This run uses the IHP SG13G2 PDK with a modified .lib file. The gates' delay, capacitance and power values were changed, so the results differ from those of the original IHP SG13G2. The other PDK files (.lef, .gds, wire RC) are unchanged.

File: config.mk
export PLATFORM = ihp-sg13g2
export DESIGN_NAME = l1_l2_arbiter_flat
export DESIGN_NICKNAME = d
export VERILOG_FILES = /design/src/rtl/l1_l2_arbiter_if.sv /design/src/rtl/l1_l2_arbiter.sv /design/src/flat_wrapper.sv
export SDC_FILE = /design/constraint.sdc
export NUM_CORES = 1
export LEC_CHECK = 0
export BUFFER_PORTS_ARGS = -buffer_cell sg13g2_buf_2
export CAP_MARGIN = 10
export CORE_MARGIN = 20
export CORE_UTILIZATION = 31
export DETAILED_ROUTE_END_ITERATION = 16
export HOLD_SLACK_MARGIN = 0.08
export LIB_FILES = /design/modified/sg13g2_stdcell_typ_1p20V_25C.lib
export PLACE_DENSITY = 0.76
export SYNTH_ARGS = -nofsm -noshare
export SYNTH_HDL_FRONTEND = slang
export SYNTH_SLANG_ARGS = --single-unit
File: constraint.sdc
create_clock -name clock_i -period 1.3 [get_ports clock_i]
set_input_delay 0.13 -clock clock_i [delete_from_list [all_inputs] [get_ports clock_i]]
set_output_delay 0.13 -clock clock_i [all_outputs]
set_load 0.03 [all_outputs]
File: src/rtl/l1_l2_arbiter_if.sv
// L1I / L1D / L2-link signal bundle seen by the L1-to-L2 arbiter.
// slave is the arbiter view; master is the view of the surrounding caches and link.
interface l1_l2_arbiter_if;
  localparam int unsigned ADDR_W = 24;
  localparam int unsigned DATA_W = 32;

  logic              l1i_req_i, l1i_rw_i, l1i_write_i, l1i_read_i;
  logic [ADDR_W-1:0] l1i_add_i;
  logic [DATA_W-1:0] l1i_data_i;
  logic              l1d_req_i, l1d_rw_i, l1d_write_i, l1d_read_i;
  logic [ADDR_W-1:0] l1d_add_i;
  logic [DATA_W-1:0] l1d_data_i;
  logic              buf_ready_i, buf_ready_write_i, buf_ready_read_i;
  logic [DATA_W-1:0] buf_data_i;

  logic              buf_req_o, buf_rw_o, buf_write_o, buf_read_o;
  logic [ADDR_W-1:0] buf_add_o;
  logic [DATA_W-1:0] buf_data_o;
  logic              l1i_ready_o, l1i_ready_write_o, l1i_ready_read_o;
  logic [DATA_W-1:0] l1i_data_o;
  logic              l1d_ready_o, l1d_ready_write_o, l1d_ready_read_o;
  logic [DATA_W-1:0] l1d_data_o;
  logic [1:0]        grant_o;
  logic              timeout_o, overrun_o;

  modport slave (
    input  l1i_req_i, l1i_rw_i, l1i_write_i, l1i_read_i, l1i_add_i, l1i_data_i,
    input  l1d_req_i, l1d_rw_i, l1d_write_i, l1d_read_i, l1d_add_i, l1d_data_i,
    input  buf_ready_i, buf_ready_write_i, buf_ready_read_i, buf_data_i,
    output buf_req_o, buf_rw_o, buf_write_o, buf_read_o, buf_add_o, buf_data_o,
    output l1i_ready_o, l1i_ready_write_o, l1i_ready_read_o, l1i_data_o,
    output l1d_ready_o, l1d_ready_write_o, l1d_ready_read_o, l1d_data_o,
    output grant_o, timeout_o, overrun_o
  );

  modport master (
    output l1i_req_i, l1i_rw_i, l1i_write_i, l1i_read_i, l1i_add_i, l1i_data_i,
    output l1d_req_i, l1d_rw_i, l1d_write_i, l1d_read_i, l1d_add_i, l1d_data_i,
    output buf_ready_i, buf_ready_write_i, buf_ready_read_i, buf_data_i,
    input  buf_req_o, buf_rw_o, buf_write_o, buf_read_o, buf_add_o, buf_data_o,
    input  l1i_ready_o, l1i_ready_write_o, l1i_ready_read_o, l1i_data_o,
    input  l1d_ready_o, l1d_ready_write_o, l1d_ready_read_o, l1d_data_o,
    input  grant_o, timeout_o, overrun_o
  );
endinterface

File: src/rtl/l1_l2_arbiter.sv
// Grant FSM sharing the L1-to-L2 link between L1I and L1D: whole-transaction grants,
// a dead turnaround cycle between owners, bounded L1D starvation, beat and hold watchdogs.
module l1_l2_arbiter #(
  parameter int unsigned BLOCK_WORDS  = 4,
  parameter int unsigned STARVE_LIMIT = 3,
  parameter int unsigned TIMEOUT      = 1024
) (
  input logic              clock_i,
  input logic              reset_i,
  l1_l2_arbiter_if.slave   bus
);
  localparam int unsigned HOLD_W = $clog2(TIMEOUT);
  localparam int unsigned BEAT_W = $clog2(BLOCK_WORDS + 1);
  localparam int unsigned WAIT_W = $clog2(STARVE_LIMIT + 1);

  typedef enum logic [1:0] {IDLE, GNT_I, GNT_D, TURN} state_e;

  state_e            state_q, state_d;
  logic [WAIT_W-1:0] wait_cnt_q, wait_cnt_d;
  logic [HOLD_W-1:0] hold_cnt_q, hold_cnt_d;
  logic [BEAT_W-1:0] beat_cnt_q, beat_cnt_d;
  logic              timeout_q, timeout_d;
  logic              overrun_q, overrun_d;
  logic              owner_req, owner_strobe;

  always_ff @(posedge clock_i or negedge reset_i) begin
    if (!reset_i) begin
      state_q    <= IDLE;
      wait_cnt_q <= '0;
      hold_cnt_q <= '0;
      beat_cnt_q <= '0;
      timeout_q  <= 1'b0;
      overrun_q  <= 1'b0;
    end else begin
      state_q    <= state_d;
      wait_cnt_q <= wait_cnt_d;
      hold_cnt_q <= hold_cnt_d;
      beat_cnt_q <= beat_cnt_d;
      timeout_q  <= timeout_d;
      overrun_q  <= overrun_d;
    end
  end

  // Next-state: arbitrate in IDLE/TURN, watch the owner while granted.
  always_comb begin
    state_d      = state_q;
    wait_cnt_d   = wait_cnt_q;
    hold_cnt_d   = hold_cnt_q;
    beat_cnt_d   = beat_cnt_q;
    timeout_d    = timeout_q;
    overrun_d    = overrun_q;
    owner_req    = 1'b0;
    owner_strobe = 1'b0;

    if (state_q == GNT_I) begin
      owner_req    = bus.l1i_req_i;
      owner_strobe = bus.l1i_write_i | bus.l1i_read_i;
    end else if (state_q == GNT_D) begin
      owner_req    = bus.l1d_req_i;
      owner_strobe = bus.l1d_write_i | bus.l1d_read_i;
    end

    case (state_q)
      IDLE, TURN: begin
        hold_cnt_d = '0;
        beat_cnt_d = '0;
        if (bus.l1i_req_i && bus.l1d_req_i) begin
          if (wait_cnt_q == WAIT_W'(STARVE_LIMIT)) begin
            state_d    = GNT_D;
            wait_cnt_d = '0;
          end else begin
            state_d    = GNT_I;
            wait_cnt_d = wait_cnt_q + WAIT_W'(1);
          end
        end else if (bus.l1i_req_i) begin
          state_d = GNT_I;
        end else if (bus.l1d_req_i) begin
          state_d    = GNT_D;
          wait_cnt_d = '0;
        end else begin
          state_d = IDLE;
        end
      end
      GNT_I, GNT_D: begin
        hold_cnt_d = hold_cnt_q + HOLD_W'(1);
        if (owner_strobe) begin
          if (beat_cnt_q == BEAT_W'(BLOCK_WORDS)) overrun_d = 1'b1;
          else beat_cnt_d = beat_cnt_q + BEAT_W'(1);
        end
        // A forced release only counts as a timeout if the owner still wanted the link.
        if (!owner_req) begin
          state_d = TURN;
        end else if (hold_cnt_q == HOLD_W'(TIMEOUT - 1)) begin
          state_d   = TURN;
          timeout_d = 1'b1;
        end
      end
      default: state_d = IDLE;
    endcase
  end

  // Output mux decoded from the registered owner.
  always_comb begin
    bus.buf_req_o         = 1'b0;
    bus.buf_rw_o          = 1'b0;
    bus.buf_write_o       = 1'b0;
    bus.buf_read_o        = 1'b0;
    bus.buf_add_o         = '0;
    bus.buf_data_o        = '0;
    bus.l1i_ready_o       = 1'b0;
    bus.l1i_ready_write_o = 1'b0;
    bus.l1i_ready_read_o  = 1'b0;
    bus.l1i_data_o        = '0;
    bus.l1d_ready_o       = 1'b0;
    bus.l1d_ready_write_o = 1'b0;
    bus.l1d_ready_read_o  = 1'b0;
    bus.l1d_data_o        = '0;
    bus.grant_o           = 2'b00;
    bus.timeout_o         = timeout_q;
    bus.overrun_o         = overrun_q;

    case (state_q)
      GNT_I: begin
        bus.grant_o           = 2'b01;
        bus.buf_req_o         = bus.l1i_req_i;
        bus.buf_rw_o          = bus.l1i_rw_i;
        bus.buf_write_o       = bus.l1i_write_i;
        bus.buf_read_o        = bus.l1i_read_i;
        bus.buf_add_o         = bus.l1i_add_i;
        bus.buf_data_o        = bus.l1i_data_i;
        bus.l1i_ready_o       = bus.buf_ready_i;
        bus.l1i_ready_write_o = bus.buf_ready_write_i;
        bus.l1i_ready_read_o  = bus.buf_ready_read_i;
        bus.l1i_data_o        = bus.buf_data_i;
      end
      GNT_D: begin
        bus.grant_o           = 2'b10;
        bus.buf_req_o         = bus.l1d_req_i;
        bus.buf_rw_o          = bus.l1d_rw_i;
        bus.buf_write_o       = bus.l1d_write_i;
        bus.buf_read_o        = bus.l1d_read_i;
        bus.buf_add_o         = bus.l1d_add_i;
        bus.buf_data_o        = bus.l1d_data_i;
        bus.l1d_ready_o       = bus.buf_ready_i;
        bus.l1d_ready_write_o = bus.buf_ready_write_i;
        bus.l1d_ready_read_o  = bus.buf_ready_read_i;
        bus.l1d_data_o        = bus.buf_data_i;
      end
      default: ;
    endcase
  end
endmodule

File: src/flat_wrapper.sv
// flat-port wrapper written by rule: the top's interface ports become plain ports
module l1_l2_arbiter_flat 
#(
  parameter int unsigned BLOCK_WORDS  = 4,
  parameter int unsigned STARVE_LIMIT = 3,
  parameter int unsigned TIMEOUT      = 1024
)
  (clock_i, reset_i, bus_l1i_req_i, bus_l1i_rw_i, bus_l1i_write_i, bus_l1i_read_i, bus_l1i_add_i, bus_l1i_data_i, bus_l1d_req_i, bus_l1d_rw_i, bus_l1d_write_i, bus_l1d_read_i, bus_l1d_add_i, bus_l1d_data_i, bus_buf_ready_i, bus_buf_ready_write_i, bus_buf_ready_read_i, bus_buf_data_i, bus_buf_req_o, bus_buf_rw_o, bus_buf_write_o, bus_buf_read_o, bus_buf_add_o, bus_buf_data_o, bus_l1i_ready_o, bus_l1i_ready_write_o, bus_l1i_ready_read_o, bus_l1i_data_o, bus_l1d_ready_o, bus_l1d_ready_write_o, bus_l1d_ready_read_o, bus_l1d_data_o, bus_grant_o, bus_timeout_o, bus_overrun_o);
  l1_l2_arbiter_if bus_i ();
  input logic clock_i;
  input logic reset_i;
  input wire logic [$bits(bus_i.l1i_req_i)-1:0] bus_l1i_req_i;
  input wire logic [$bits(bus_i.l1i_rw_i)-1:0] bus_l1i_rw_i;
  input wire logic [$bits(bus_i.l1i_write_i)-1:0] bus_l1i_write_i;
  input wire logic [$bits(bus_i.l1i_read_i)-1:0] bus_l1i_read_i;
  input wire logic [$bits(bus_i.l1i_add_i)-1:0] bus_l1i_add_i;
  input wire logic [$bits(bus_i.l1i_data_i)-1:0] bus_l1i_data_i;
  input wire logic [$bits(bus_i.l1d_req_i)-1:0] bus_l1d_req_i;
  input wire logic [$bits(bus_i.l1d_rw_i)-1:0] bus_l1d_rw_i;
  input wire logic [$bits(bus_i.l1d_write_i)-1:0] bus_l1d_write_i;
  input wire logic [$bits(bus_i.l1d_read_i)-1:0] bus_l1d_read_i;
  input wire logic [$bits(bus_i.l1d_add_i)-1:0] bus_l1d_add_i;
  input wire logic [$bits(bus_i.l1d_data_i)-1:0] bus_l1d_data_i;
  input wire logic [$bits(bus_i.buf_ready_i)-1:0] bus_buf_ready_i;
  input wire logic [$bits(bus_i.buf_ready_write_i)-1:0] bus_buf_ready_write_i;
  input wire logic [$bits(bus_i.buf_ready_read_i)-1:0] bus_buf_ready_read_i;
  input wire logic [$bits(bus_i.buf_data_i)-1:0] bus_buf_data_i;
  output wire logic [$bits(bus_i.buf_req_o)-1:0] bus_buf_req_o;
  output wire logic [$bits(bus_i.buf_rw_o)-1:0] bus_buf_rw_o;
  output wire logic [$bits(bus_i.buf_write_o)-1:0] bus_buf_write_o;
  output wire logic [$bits(bus_i.buf_read_o)-1:0] bus_buf_read_o;
  output wire logic [$bits(bus_i.buf_add_o)-1:0] bus_buf_add_o;
  output wire logic [$bits(bus_i.buf_data_o)-1:0] bus_buf_data_o;
  output wire logic [$bits(bus_i.l1i_ready_o)-1:0] bus_l1i_ready_o;
  output wire logic [$bits(bus_i.l1i_ready_write_o)-1:0] bus_l1i_ready_write_o;
  output wire logic [$bits(bus_i.l1i_ready_read_o)-1:0] bus_l1i_ready_read_o;
  output wire logic [$bits(bus_i.l1i_data_o)-1:0] bus_l1i_data_o;
  output wire logic [$bits(bus_i.l1d_ready_o)-1:0] bus_l1d_ready_o;
  output wire logic [$bits(bus_i.l1d_ready_write_o)-1:0] bus_l1d_ready_write_o;
  output wire logic [$bits(bus_i.l1d_ready_read_o)-1:0] bus_l1d_ready_read_o;
  output wire logic [$bits(bus_i.l1d_data_o)-1:0] bus_l1d_data_o;
  output wire logic [$bits(bus_i.grant_o)-1:0] bus_grant_o;
  output wire logic [$bits(bus_i.timeout_o)-1:0] bus_timeout_o;
  output wire logic [$bits(bus_i.overrun_o)-1:0] bus_overrun_o;
  assign bus_i.l1i_req_i = bus_l1i_req_i;
  assign bus_i.l1i_rw_i = bus_l1i_rw_i;
  assign bus_i.l1i_write_i = bus_l1i_write_i;
  assign bus_i.l1i_read_i = bus_l1i_read_i;
  assign bus_i.l1i_add_i = bus_l1i_add_i;
  assign bus_i.l1i_data_i = bus_l1i_data_i;
  assign bus_i.l1d_req_i = bus_l1d_req_i;
  assign bus_i.l1d_rw_i = bus_l1d_rw_i;
  assign bus_i.l1d_write_i = bus_l1d_write_i;
  assign bus_i.l1d_read_i = bus_l1d_read_i;
  assign bus_i.l1d_add_i = bus_l1d_add_i;
  assign bus_i.l1d_data_i = bus_l1d_data_i;
  assign bus_i.buf_ready_i = bus_buf_ready_i;
  assign bus_i.buf_ready_write_i = bus_buf_ready_write_i;
  assign bus_i.buf_ready_read_i = bus_buf_ready_read_i;
  assign bus_i.buf_data_i = bus_buf_data_i;
  assign bus_buf_req_o = bus_i.buf_req_o;
  assign bus_buf_rw_o = bus_i.buf_rw_o;
  assign bus_buf_write_o = bus_i.buf_write_o;
  assign bus_buf_read_o = bus_i.buf_read_o;
  assign bus_buf_add_o = bus_i.buf_add_o;
  assign bus_buf_data_o = bus_i.buf_data_o;
  assign bus_l1i_ready_o = bus_i.l1i_ready_o;
  assign bus_l1i_ready_write_o = bus_i.l1i_ready_write_o;
  assign bus_l1i_ready_read_o = bus_i.l1i_ready_read_o;
  assign bus_l1i_data_o = bus_i.l1i_data_o;
  assign bus_l1d_ready_o = bus_i.l1d_ready_o;
  assign bus_l1d_ready_write_o = bus_i.l1d_ready_write_o;
  assign bus_l1d_ready_read_o = bus_i.l1d_ready_read_o;
  assign bus_l1d_data_o = bus_i.l1d_data_o;
  assign bus_grant_o = bus_i.grant_o;
  assign bus_timeout_o = bus_i.timeout_o;
  assign bus_overrun_o = bus_i.overrun_o;
  l1_l2_arbiter #(.BLOCK_WORDS(BLOCK_WORDS), .STARVE_LIMIT(STARVE_LIMIT), .TIMEOUT(TIMEOUT)) u_core (.clock_i(clock_i), .reset_i(reset_i), .bus(bus_i));
endmodule
File: ihp-sg13g2_excerpts/config.mk
# Some lines of ihp-sg13g2/config.mk
# The design's config.mk overrides what is set with ?=.
export DONT_USE_CELLS += \
sg13g2_lgcp_1 \
sg13g2_sighold \
sg13g2_slgcp_1 \
sg13g2_dfrbp_2
export MIN_ROUTING_LAYER    ?= Metal2
export MAX_ROUTING_LAYER    ?= Metal5
File: ihp-sg13g2_excerpts/tech.lef
# Some lines of ihp-sg13g2/lef/sg13g2_tech.lef
LAYER Metal2
  TYPE ROUTING ;
  DIRECTION VERTICAL ;
  PITCH 0.48 ;
  WIDTH 0.20 ;
END Metal2
LAYER Metal3
  TYPE ROUTING ;
  DIRECTION HORIZONTAL ;
  PITCH 0.42 ;
  WIDTH 0.20 ;
END Metal3
LAYER Metal4
  TYPE ROUTING ;
  DIRECTION VERTICAL ;
  PITCH 0.48 ;
  WIDTH 0.20 ;
END Metal4
LAYER Metal5
  TYPE ROUTING ;
  DIRECTION HORIZONTAL ;
  PITCH 0.42 ;
  WIDTH 0.20 ;
END Metal5
# Some lines of ihp-sg13g2/lef/sg13g2_stdcell.lef
SITE CoreSite
  CLASS CORE ;
  SIZE 0.48 BY 3.78 ;
END CoreSite
File: ihp-sg13g2_excerpts/setRC.tcl
# Some lines of ihp-sg13g2/setRC.tcl
# Resistance in kohm and capacitance in pF, per um of wire. Final timing uses extracted values instead.
set_layer_rc -layer Metal2 -resistance 2.53519E-03 -capacitance 1.69121E-04
set_layer_rc -layer Metal3 -resistance 1.54329E-03 -capacitance 1.82832E-04
set_layer_rc -layer Metal4 -resistance 6.31424E-04 -capacitance 1.66454E-04
set_layer_rc -layer Metal5 -resistance 6.84051E-04 -capacitance 8.57431E-05
set_wire_rc -signal -resistance 2.07259E-03 -capacitance 1.73072E-04
set_wire_rc -clock -resistance 2.48603E-03 -capacitance 1.44812E-04
File: ihp-sg13g2_excerpts/modified/cells.lib
/* Modified .lib (not the original IHP SG13G2 values) */
/* Excerpt of the modified library that the flow read. It holds, for a selection of cell families,
   the type with the most instances after synthesis. Some cells of the worst setup path after layout
   are included. Some of that path's arcs have their delay table, with only the index points near
   the path's slews and loads. Where several tables fit an arc's edges, the slowest sets its delay;
   tables that set no delay on this path are left out. The other tables are samples, cut to their
   first index points. Everything else is left out. */
/* /design/modified/sg13g2_stdcell_typ_1p20V_25C.lib (modified) */
library (sg13g2_stdcell_typ_1p20V_25C) {
  delay_model : table_lookup;
  capacitive_load_unit (1,pf);
  leakage_power_unit : "1pW";
  time_unit : "1ns";
  voltage_unit : "1V";
  nom_voltage : 1.2;
  power_lut_template (POWER_7x7ds1) {
    variable_1 : input_transition_time;
    variable_2 : total_output_net_capacitance;
  }
  lu_table_template (TIMING_DELAY_7x7ds1) {
    variable_1 : input_net_transition;
    variable_2 : total_output_net_capacitance;
  }
  power_lut_template (passive_POWER_7x1ds1) {
    variable_1 : input_transition_time;
  }
  cell (sg13g2_a22oi_1) {
    area : 10.8486;
    cell_leakage_power : 104.149;
    pin (Y) {
      direction : "output";
      function : "!((A1*A2)+(B1*B2))";
      timing () {
        related_pin : "B1";
        timing_sense : negative_unate;
        timing_type : combinational;
        when : "(A1 * !A2)";
        cell_rise (TIMING_DELAY_7x7ds1) {
          index_1 ("0.0186, 0.0966");
          index_2 ("0.001, 0.0234");
          values ( \
            "0.0832378, 0.276356", \
            "0.127887, 0.328831" \
          );
        }
      }
      internal_power () {
        related_pin : "B2";
        rise_power (POWER_7x7ds1) {
          index_1 ("0.0186, 0.0966, 0.174");
          index_2 ("0.001, 0.0234");
          values ( \
            "0.00326769, 0.00357625", \
            "0.00293329, 0.00329071", \
            "0.00299947, 0.0032662" \
          );
        }
      }
    }
    pin (A1) {
      direction : "input";
      capacitance : 0.00422091;
    }
    pin (A2) {
      direction : "input";
      capacitance : 0.00421014;
    }
    pin (B1) {
      direction : "input";
      capacitance : 0.0041315;
    }
    pin (B2) {
      direction : "input";
      capacitance : 0.00410093;
    }
  }
  cell (sg13g2_and2_1) {
    area : 9.072;
    cell_leakage_power : 93.5748;
    pin (X) {
      direction : "output";
      function : "(A*B)";
      timing () {
        related_pin : "A";
        timing_sense : positive_unate;
        timing_type : combinational;
        cell_rise (TIMING_DELAY_7x7ds1) {
          index_1 ("0.0186, 0.0966");
          index_2 ("0.001, 0.0234, 0.039");
          values ( \
            "0.0729272, 0.14859, 0.196664", \
            "0.108336, 0.18507, 0.233059" \
          );
        }
      }
      internal_power () {
        related_pin : "B";
        rise_power (POWER_7x7ds1) {
          index_1 ("0.0186, 0.0966");
          index_2 ("0.001, 0.0234, 0.039");
          values ( \
            "0.00675434, 0.00710222, 0.00710425", \
            "0.00654124, 0.00685266, 0.00693592" \
          );
        }
      }
    }
    pin (A) {
      direction : "input";
      capacitance : 0.00256799;
    }
    pin (B) {
      direction : "input";
      capacitance : 0.00256148;
    }
  }
  cell (sg13g2_buf_1) {
    area : 7.2576;
    cell_leakage_power : 66.1902;
    pin (X) {
      direction : "output";
      function : "A";
    }
    pin (A) {
      direction : "input";
      capacitance : 0.00285187;
    }
  }
  cell (sg13g2_buf_16) {
    area : 45.36;
    pin (X) {
      direction : "output";
      function : "A";
      timing () {
        related_pin : "A";
        timing_sense : positive_unate;
        timing_type : combinational;
        cell_fall (TIMING_DELAY_7x7ds1) {
          index_1 ("0.0186, 0.0966, 0.174");
          index_2 ("0.001, 0.3744");
          values ( \
            "0.060598, 0.124378", \
            "0.0961507, 0.161172", \
            "0.119756, 0.186738" \
          );
        }
      }
    }
    pin (A) {
      direction : "input";
      capacitance : 0.0214829;
    }
  }
  cell (sg13g2_dfrbpq_1) {
    area : 48.9888;
    cell_leakage_power : 556.462;
    pin (Q) {
      direction : "output";
      function : "IQ";
      timing () {
        related_pin : "CLK";
        timing_sense : non_unate;
        timing_type : rising_edge;
        cell_rise (TIMING_DELAY_7x7ds1) {
          index_1 ("0.0186, 0.0966, 0.174");
          index_2 ("0.001, 0.0234, 0.039");
          values ( \
            "0.229779, 0.325687, 0.389362", \
            "0.285008, 0.381762, 0.445607", \
            "0.322741, 0.419318, 0.483146" \
          );
        }
      }
    }
    pin (CLK) {
      direction : "input";
      capacitance : 0.00271429;
      internal_power () {
        rise_power (passive_POWER_7x1ds1) {
          index_1 ("0.0186, 0.0966");
          values ( \
            "0.0127038, 0.0122596" \
          );
        }
      }
    }
    pin (D) {
      direction : "input";
      capacitance : 0.00139123;
    }
    pin (RESET_B) {
      direction : "input";
      capacitance : 0.00498493;
    }
    ff (IQ,IQN) {
      clear : "RESET_B'";
      clocked_on : "CLK";
      next_state : "D";
    }
  }
  cell (sg13g2_inv_1) {
    area : 5.4432;
    cell_leakage_power : 67.4134;
    pin (Y) {
      direction : "output";
      function : "!(A)";
      timing () {
        related_pin : "A";
        timing_sense : negative_unate;
        timing_type : combinational;
        cell_fall (TIMING_DELAY_7x7ds1) {
          index_1 ("0.0966, 0.174, 0.3294");
          index_2 ("0.001, 0.0234");
          values ( \
            "0.0392874, 0.116671", \
            "0.0499027, 0.150376", \
            "0.0633284, 0.200812" \
          );
        }
      }
    }
    pin (A) {
      direction : "input";
      capacitance : 0.00309685;
    }
  }
  cell (sg13g2_mux2_1) {
    area : 18.144;
    cell_leakage_power : 219.242;
    pin (X) {
      direction : "output";
      function : "(!S*A0)+(S*A1)";
      timing () {
        related_pin : "A0";
        timing_sense : positive_unate;
        timing_type : combinational;
        cell_rise (TIMING_DELAY_7x7ds1) {
          index_1 ("0.0186, 0.0966");
          index_2 ("0.001, 0.0234");
          values ( \
            "0.087094, 0.164946", \
            "0.126244, 0.204463" \
          );
        }
      }
    }
    pin (A0) {
      direction : "input";
      capacitance : 0.00272494;
    }
    pin (A1) {
      direction : "input";
      capacitance : 0.00282692;
    }
    pin (S) {
      direction : "input";
      capacitance : 0.0049493;
    }
  }
  cell (sg13g2_nand2_1) {
    area : 7.2576;
    cell_leakage_power : 86.1203;
    pin (Y) {
      direction : "output";
      function : "!(A*B)";
      timing () {
        related_pin : "A";
        timing_sense : negative_unate;
        timing_type : combinational;
        cell_rise (TIMING_DELAY_7x7ds1) {
          index_1 ("0.0186, 0.0966, 0.174");
          index_2 ("0.001, 0.0234");
          values ( \
            "0.0247626, 0.0946777", \
            "0.0476391, 0.141169", \
            "0.0590554, 0.178006" \
          );
        }
      }
    }
    pin (A) {
      direction : "input";
      capacitance : 0.00343426;
    }
    pin (B) {
      direction : "input";
      capacitance : 0.00354396;
    }
  }
  cell (sg13g2_nor2_1) {
    area : 7.2576;
    cell_leakage_power : 75.4604;
    pin (Y) {
      direction : "output";
      function : "!(A+B)";
    }
    pin (A) {
      direction : "input";
      capacitance : 0.00367922;
    }
    pin (B) {
      direction : "input";
      capacitance : 0.00353206;
    }
  }
  cell (sg13g2_nor2b_2) {
    area : 12.7008;
    pin (Y) {
      direction : "output";
      function : "!(A+!B_N)";
      timing () {
        related_pin : "A";
        timing_sense : negative_unate;
        timing_type : combinational;
        cell_fall (TIMING_DELAY_7x7ds1) {
          index_1 ("0.0186, 0.0966");
          index_2 ("0.001, 0.0468");
          values ( \
            "0.0200522, 0.0762119", \
            "0.0392955, 0.122412" \
          );
        }
      }
    }
    pin (A) {
      direction : "input";
      capacitance : 0.0068627;
    }
    pin (B_N) {
      direction : "input";
      capacitance : 0.00324337;
    }
  }
  cell (sg13g2_o21ai_1) {
    area : 9.072;
    cell_leakage_power : 135.505;
    pin (Y) {
      direction : "output";
      function : "!((A1+A2)*B1)";
      timing () {
        related_pin : "A1";
        timing_sense : negative_unate;
        timing_type : combinational;
        cell_rise (TIMING_DELAY_7x7ds1) {
          index_1 ("0.0186, 0.0966, 0.174");
          index_2 ("0.001, 0.0234");
          values ( \
            "0.0655047, 0.219154", \
            "0.0934413, 0.250911", \
            "0.111606, 0.27809" \
          );
        }
      }
    }
    pin (A1) {
      direction : "input";
      capacitance : 0.00387728;
    }
    pin (A2) {
      direction : "input";
      capacitance : 0.00384169;
    }
    pin (B1) {
      direction : "input";
      capacitance : 0.00369107;
    }
  }
  cell (sg13g2_or2_1) {
    area : 9.072;
    cell_leakage_power : 122.938;
    pin (X) {
      direction : "output";
      function : "(A+B)";
      timing () {
        related_pin : "A";
        timing_sense : positive_unate;
        timing_type : combinational;
        cell_rise (TIMING_DELAY_7x7ds1) {
          index_1 ("0.0186, 0.0966");
          index_2 ("0.001, 0.0234");
          values ( \
            "0.0603124, 0.130905", \
            "0.100078, 0.17123" \
          );
        }
      }
    }
    pin (A) {
      direction : "input";
      capacitance : 0.00338219;
    }
    pin (B) {
      direction : "input";
      capacitance : 0.00314705;
    }
  }
  cell (sg13g2_xnor2_1) {
    area : 14.5152;
    cell_leakage_power : 190.872;
    pin (Y) {
      direction : "output";
      function : "!(A^B)";
      timing () {
        related_pin : "A";
        timing_sense : non_unate;
        timing_type : combinational;
        cell_rise (TIMING_DELAY_7x7ds1) {
          index_1 ("0.0186, 0.0966, 0.174");
          index_2 ("0.001, 0.0234");
          values ( \
            "0.0854019, 0.292672", \
            "0.128642, 0.343175", \
            "0.155504, 0.386796" \
          );
        }
      }
    }
    pin (A) {
      direction : "input";
      capacitance : 0.00539692;
    }
    pin (B) {
      direction : "input";
      capacitance : 0.00488478;
    }
  }
}
The following results are with the modified .lib, not the original.
* The excerpt's cells in the synthesized netlist *
instances and area
  cell type         number  area (µm²)
  and2_1            72      653.2
  inv_1             66      359.3
  a22oi_1           62      672.6
  dfrbpq_1          19      930.8
  buf_1             19      137.9
  nor2_1            14      101.6
  xnor2_1           8       116.1
  o21ai_1           7       63.5
  nand2_1           7       50.8
  or2_1             3       27.2
  mux2_1            1       18.1
  other types (12)  27      270.3
  all cells         305     3401.5

* Cell delays on the worst setup path of the routed design *
Loads are pin plus wire capacitance. Wire resistance can move a delay away from a plain table lookup.

launch
  kind = flip-flop to output port
  clock arrival at the launching flip-flop = 0.1791 ns

arcs
  cell type  timing arc  edge in and out  input wire delay (ns)  input transition (ns)  fanout  load capacitance (pF)  arc delay (ns)
  dfrbpq_1   CLK->Q      rise->rise       0.0000                 0.0372                 2       0.0078                 0.2721
  buf_2      A->X        rise->rise       0.0001                 0.0613                 2       0.0112                 0.0886
  nor2b_2    A->Y        rise->fall       0.0000                 0.0338                 2       0.0237                 0.0541
  buf_8      A->X        fall->fall       0.0002                 0.0528                 5       0.0584                 0.0955
  buf_16     A->X        fall->fall       0.0006                 0.0354                 8       0.1057                 0.0849
  buf_8      A->X        fall->fall       0.0031                 0.0341                 7       0.0379                 0.0799
  a22oi_1    B1->Y       fall->rise       0.0002                 0.0280                 1       0.0126                 0.1887
  inv_1      A->Y        rise->fall       0.0002                 0.2029                 1       0.0175                 0.1311
  buf_8      A->X        fall->fall       0.0004                 0.1019                 1       0.0371                 0.1101

at the end point
  arrival time = 1.2897 ns
  required time = 1.1700 ns
  path slack = -0.1197 ns

The following results are with the modified .lib, not the original.
==> summary.md <==
| Metric | Value |
|---|---|
| Outcome | `finished, violations left` |
| Violated checks | `negative setup slack` |
| Worst EP required | `about 1.2 ns` |
| Net Sw Frac | `about 36%` |
| Num tapcells | `0` |
| Psw | `slightly below 4000 uW` |
| Worst Setup EP | `bus_buf_data_o[9]` |
| CP dominant cell by count | `buf_8` |
| Pre-CTS WS | `~0.027 ns` |
| RD Place Congestion | `0.690` |
| 1st-iter DRT viols | `about 380` |
| Die height | `between 100 and 150 um` |
| Register Area | `between 900 and 1000 um2` |
| Cts bufs inserted | `5` |
| Worst-path clk slew | `approximately 0.040 ns` |
| Logic pwr share | `a little under nine tenths` |
| Flop pwr share | `~11%` |
| Largest net degree at the start of global routing | `9` |
| Total die area | `21000 um2` |
| CTS tree | `done` |
| CP cell instances | `buf_2, nor2b_2, buf_8, buf_16, buf_8, a22oi_1, inv_1, buf_8` |
| RR Startpoint | `u_core.state_q[0]$_DFFE_PN0P_` |
| Skew final | `approximately 0.0022 ns` |
| Final-report hold violation count | `0` |
| 1st-pass router iterations | `4` |
| WP depth | `8` |
| Routed Antenna Nets | `0` |
| Antenna Cells | `0` |
| WP data arrival | `about 1.3 ns` |
| Syn Area/Cell | `between 10 and 15 um2` |
| DRC Markers | `0` |
| HP Start | `bus_l1d_req_i` |
| Pwr Total | `around 11000 uW` |
| #FFs+latches synth | `19` |
| Final #Nets | `roughly 800` |
| CP Launch Type | `flip-flop` |
| DPL Wire Length | `roughly 16000 um` |
| Largest stage delay, worst path | `0.27 ns` |
| Initial antenna violation count | `0` |
| Fin crit share | `109%` |
| Clock share of power | `under 10%` |
| Slowest-stage cell, CP | `dfrbpq_1` |
| Leak | `between 0.15 and 0.2 uW` |
| Fmax | `704 MHz` |
| Fraction of layout cells with a size suffix above 1 | `approximately 56%` |
| Max cap viols | `0` |
| Io pins | `a little under 300` |
| Synth Net Count | `462` |
| Post-synth cell types | `23` |
| Syn. warnings | `1` |
| Internal power | `just under 7000 uW` |
| Initial core utilization | `~32%` |
| Max-fanout violation count | `0` |
| Routed wire length | `roughly 22000 um` |
| Power Dens Cells | `approximately 1300 nW/um2` |
| Worst-skew pair later-pin latency | `around 0.18 ns` |
| Crit-path max FO | `8` |
| Vias in the first global route | `between 3000 and 4000` |
| Row cnt | `27` |
| Slew Limit Fails | `0` |
| Hold buffers post-CTS | `0` |
| CTS root buffer | `buf_4` |
| Final setup viols | `30` |
| Worst IR drop on VDD | `17400 uV` |
| Worst setup path startpoint | `u_core.state_q[1]$_DFFE_PN0P_` |
| Final min period | `roughly 1.4 ns` |
| Critical Path End Type | `output pin` |
| Area Growth Syn to Fin | `136%` |
| Relative max-transition margin | `roughly 91%` |
| GRT Overall Usage | `11.0%` |
| R2R Setup Slk | `-0.02 ns` |
| CP delay by family, top | `buffers and inverters` |
| RSZ-0062 raised after global routing | `yes` |
| Die width | `between 100 and 150 um` |
| Buffers & Inverters on Critical Path | `6` |
| CORE AREA | `between 10000 and 15000 um2` |
| IO buf count | `290` |
| Filler Cells Inserted | `~430` |
| Clock Sinks | `19` |
| Commonest cells after routing, fill and taps aside | `222 x buf_2, 76 x buf_8, 66 x inv_1` |
| Hold WC Path Type | `primary input to flip-flop` |
| Reg2reg end | `u_core.beat_cnt_q[2]$_DFFE_PN0P_` |
| Area taken by multi-input logic gates | `between 1500 and 2000 um2` |
| R2R depth | `7` |
| Vias per inst | `around 5.8` |
| Slew @ Worst Pin | `0.216 ns` |
| CP Class | `flip-flop to output pin` |
| H-tree depth | `2` |
| Seq/Total Area, Yosys | `between 20 and 30%` |
| Detailed-route wire length per cell | `between 30 and 40 um` |
| Final WS setup | `-0.120 ns` |
| Cells after Synth | `just over 300` |
| Cell area after synthesis | `roughly 3400 um2` |
| Total grt overflow | `0` |
| Depth of the worst hold-timing path | `3` |
| Most common cell after layout, fill and taps aside | `buf_2` |
| Vias | `about 3700` |
| First-pass GRT wire length | `approximately 25000 um` |
| CTS Buffer Depth | `2` |
[flip-flops by register name (all words and copies together) (netlist names)]
register	cells
u_core.beat_cnt_q	3
u_core.bus.overrun_o	1
u_core.bus.timeout_o	1
u_core.hold_cnt_q	10
u_core.state_q	2
u_core.wait_cnt_q	2
[worst reg2reg max path, delay by kind of cell (launching register included)]
kind	cells	stage delay [ns]
AO/OA/AOI/OAI	3	0.35
buffers and inverters	3	0.32
flip-flops	1	0.29
AND/OR/NAND/NOR	1	0.17
[what timing repair did]
item                                    in CTS  in global routing
pin swaps                                   10                 53
setup buffers                                4                  8
endpoints found under the setup margin     125                113
hold endpoints to repair                     0                  0
gates resized for setup                     66                151
[synth_stat cells]
master / n / area [um2]
nand3_1: 3 / 27.2
nor2b_1: 4 / 36.3
inv_1: 66 / 359
nand2b_1: 3 / 27.2
buf_2: 5 / 45.4
a21o_1: 1 / 12.7
or3_1: 1 / 12.7
xor2_1: 2 / 29.0
nor3_1: 3 / 27.2
o21ai_1: 7 / 63.5
dfrbpq_1: 19 / 931
and2_1: 72 / 653
nor2_1: 14 / 102
or2_1: 3 / 27.2
nor4_1: 1 / 10.9
nand4_1: 2 / 21.8
buf_1: 19 / 138
a21oi_1: 1 / 9.07
nand2_1: 7 / 50.8
mux2_1: 1 / 18.1
a22oi_1: 62 / 673
nor2_2: 1 / 10.9
xnor2_1: 8 / 116
[metal layers]
layer   GRT usage, %  vias to the layer above  wire (um)
Metal5             0                        -         12
Metal4             0                        2       1410
Metal3          16.6                      232       8930
Metal2          28.9                     1821      11600
Metal1             -                     1681          -
[power groups by stage]
| stage | registers, uW | clock network, uW | logic, uW |
|---|---|---|---|
| 3_5_place_dp | 1200 | 0 | 5430 |
| 6_report | 1200 | 370 | 9060 |
| 2_1_floorplan | 1220 | 0 | 2870 |
| 3_3_place_gp | 1190 | 0 | 5380 |
| 4_1_cts | 1190 | 376 | 6260 |
| 5_1_grt | 1200 | 398 | 9310 |
[cells by family (layout without fill, tap and decap cells)]
group	after synthesis	after routing	synth area share [%]
and+or+nand+nor	114	114	29.6
DFF	19	19	27.4
muxes	1	1	0.533
xor gates and xnor gates	10	10	4.27
buffers and inverters	90	428	15.9
AOI/OAI and AO/OA	71	71	22.3
[per-stage QoR]
step	TNS, ns	util, %	cell area [um2]	cells	hold WS [ns]
finish	-0.794	75.7	8040	643	0.194
global route	-4.88	75.7	8040	643	0.197
CTS	-0.369	63.6	6770	635	0.192
detailed placement	0	59.3	6300	625	0.384
global placement	0	59.3	6300	625	0.381
floorplan	0	-	3400	305	0.273
[final cells by class]
| type | instances | share of cell area (%) |
|---|---|---|
| repair buffers | 356 | 58.4 |
| multi-input cells | 196 | 24.6 |
| flip-flops and latches | 19 | 11.6 |
| inverters | 66 | 4.47 |
| clock buffers | 6 | 0.993 |
[worst min path at each step]
stage,endpoint,slack [ns]
2_1_floorplan,u_core.beat_cnt_q[0]$_DFFE_PN0P_,0.27
3_3_place_gp,u_core.wait_cnt_q[0]$_DFFE_PN0P_,0.38
3_5_place_dp,u_core.bus.timeout_o$_DFFE_PN0P_,0.38
4_1_cts,u_core.wait_cnt_q[0]$_DFFE_PN0P_,0.19
5_1_grt,u_core.wait_cnt_q[0]$_DFFE_PN0P_,0.20
6_report,u_core.wait_cnt_q[0]$_DFFE_PN0P_,0.19
Power figures use the tool's default switching activity.
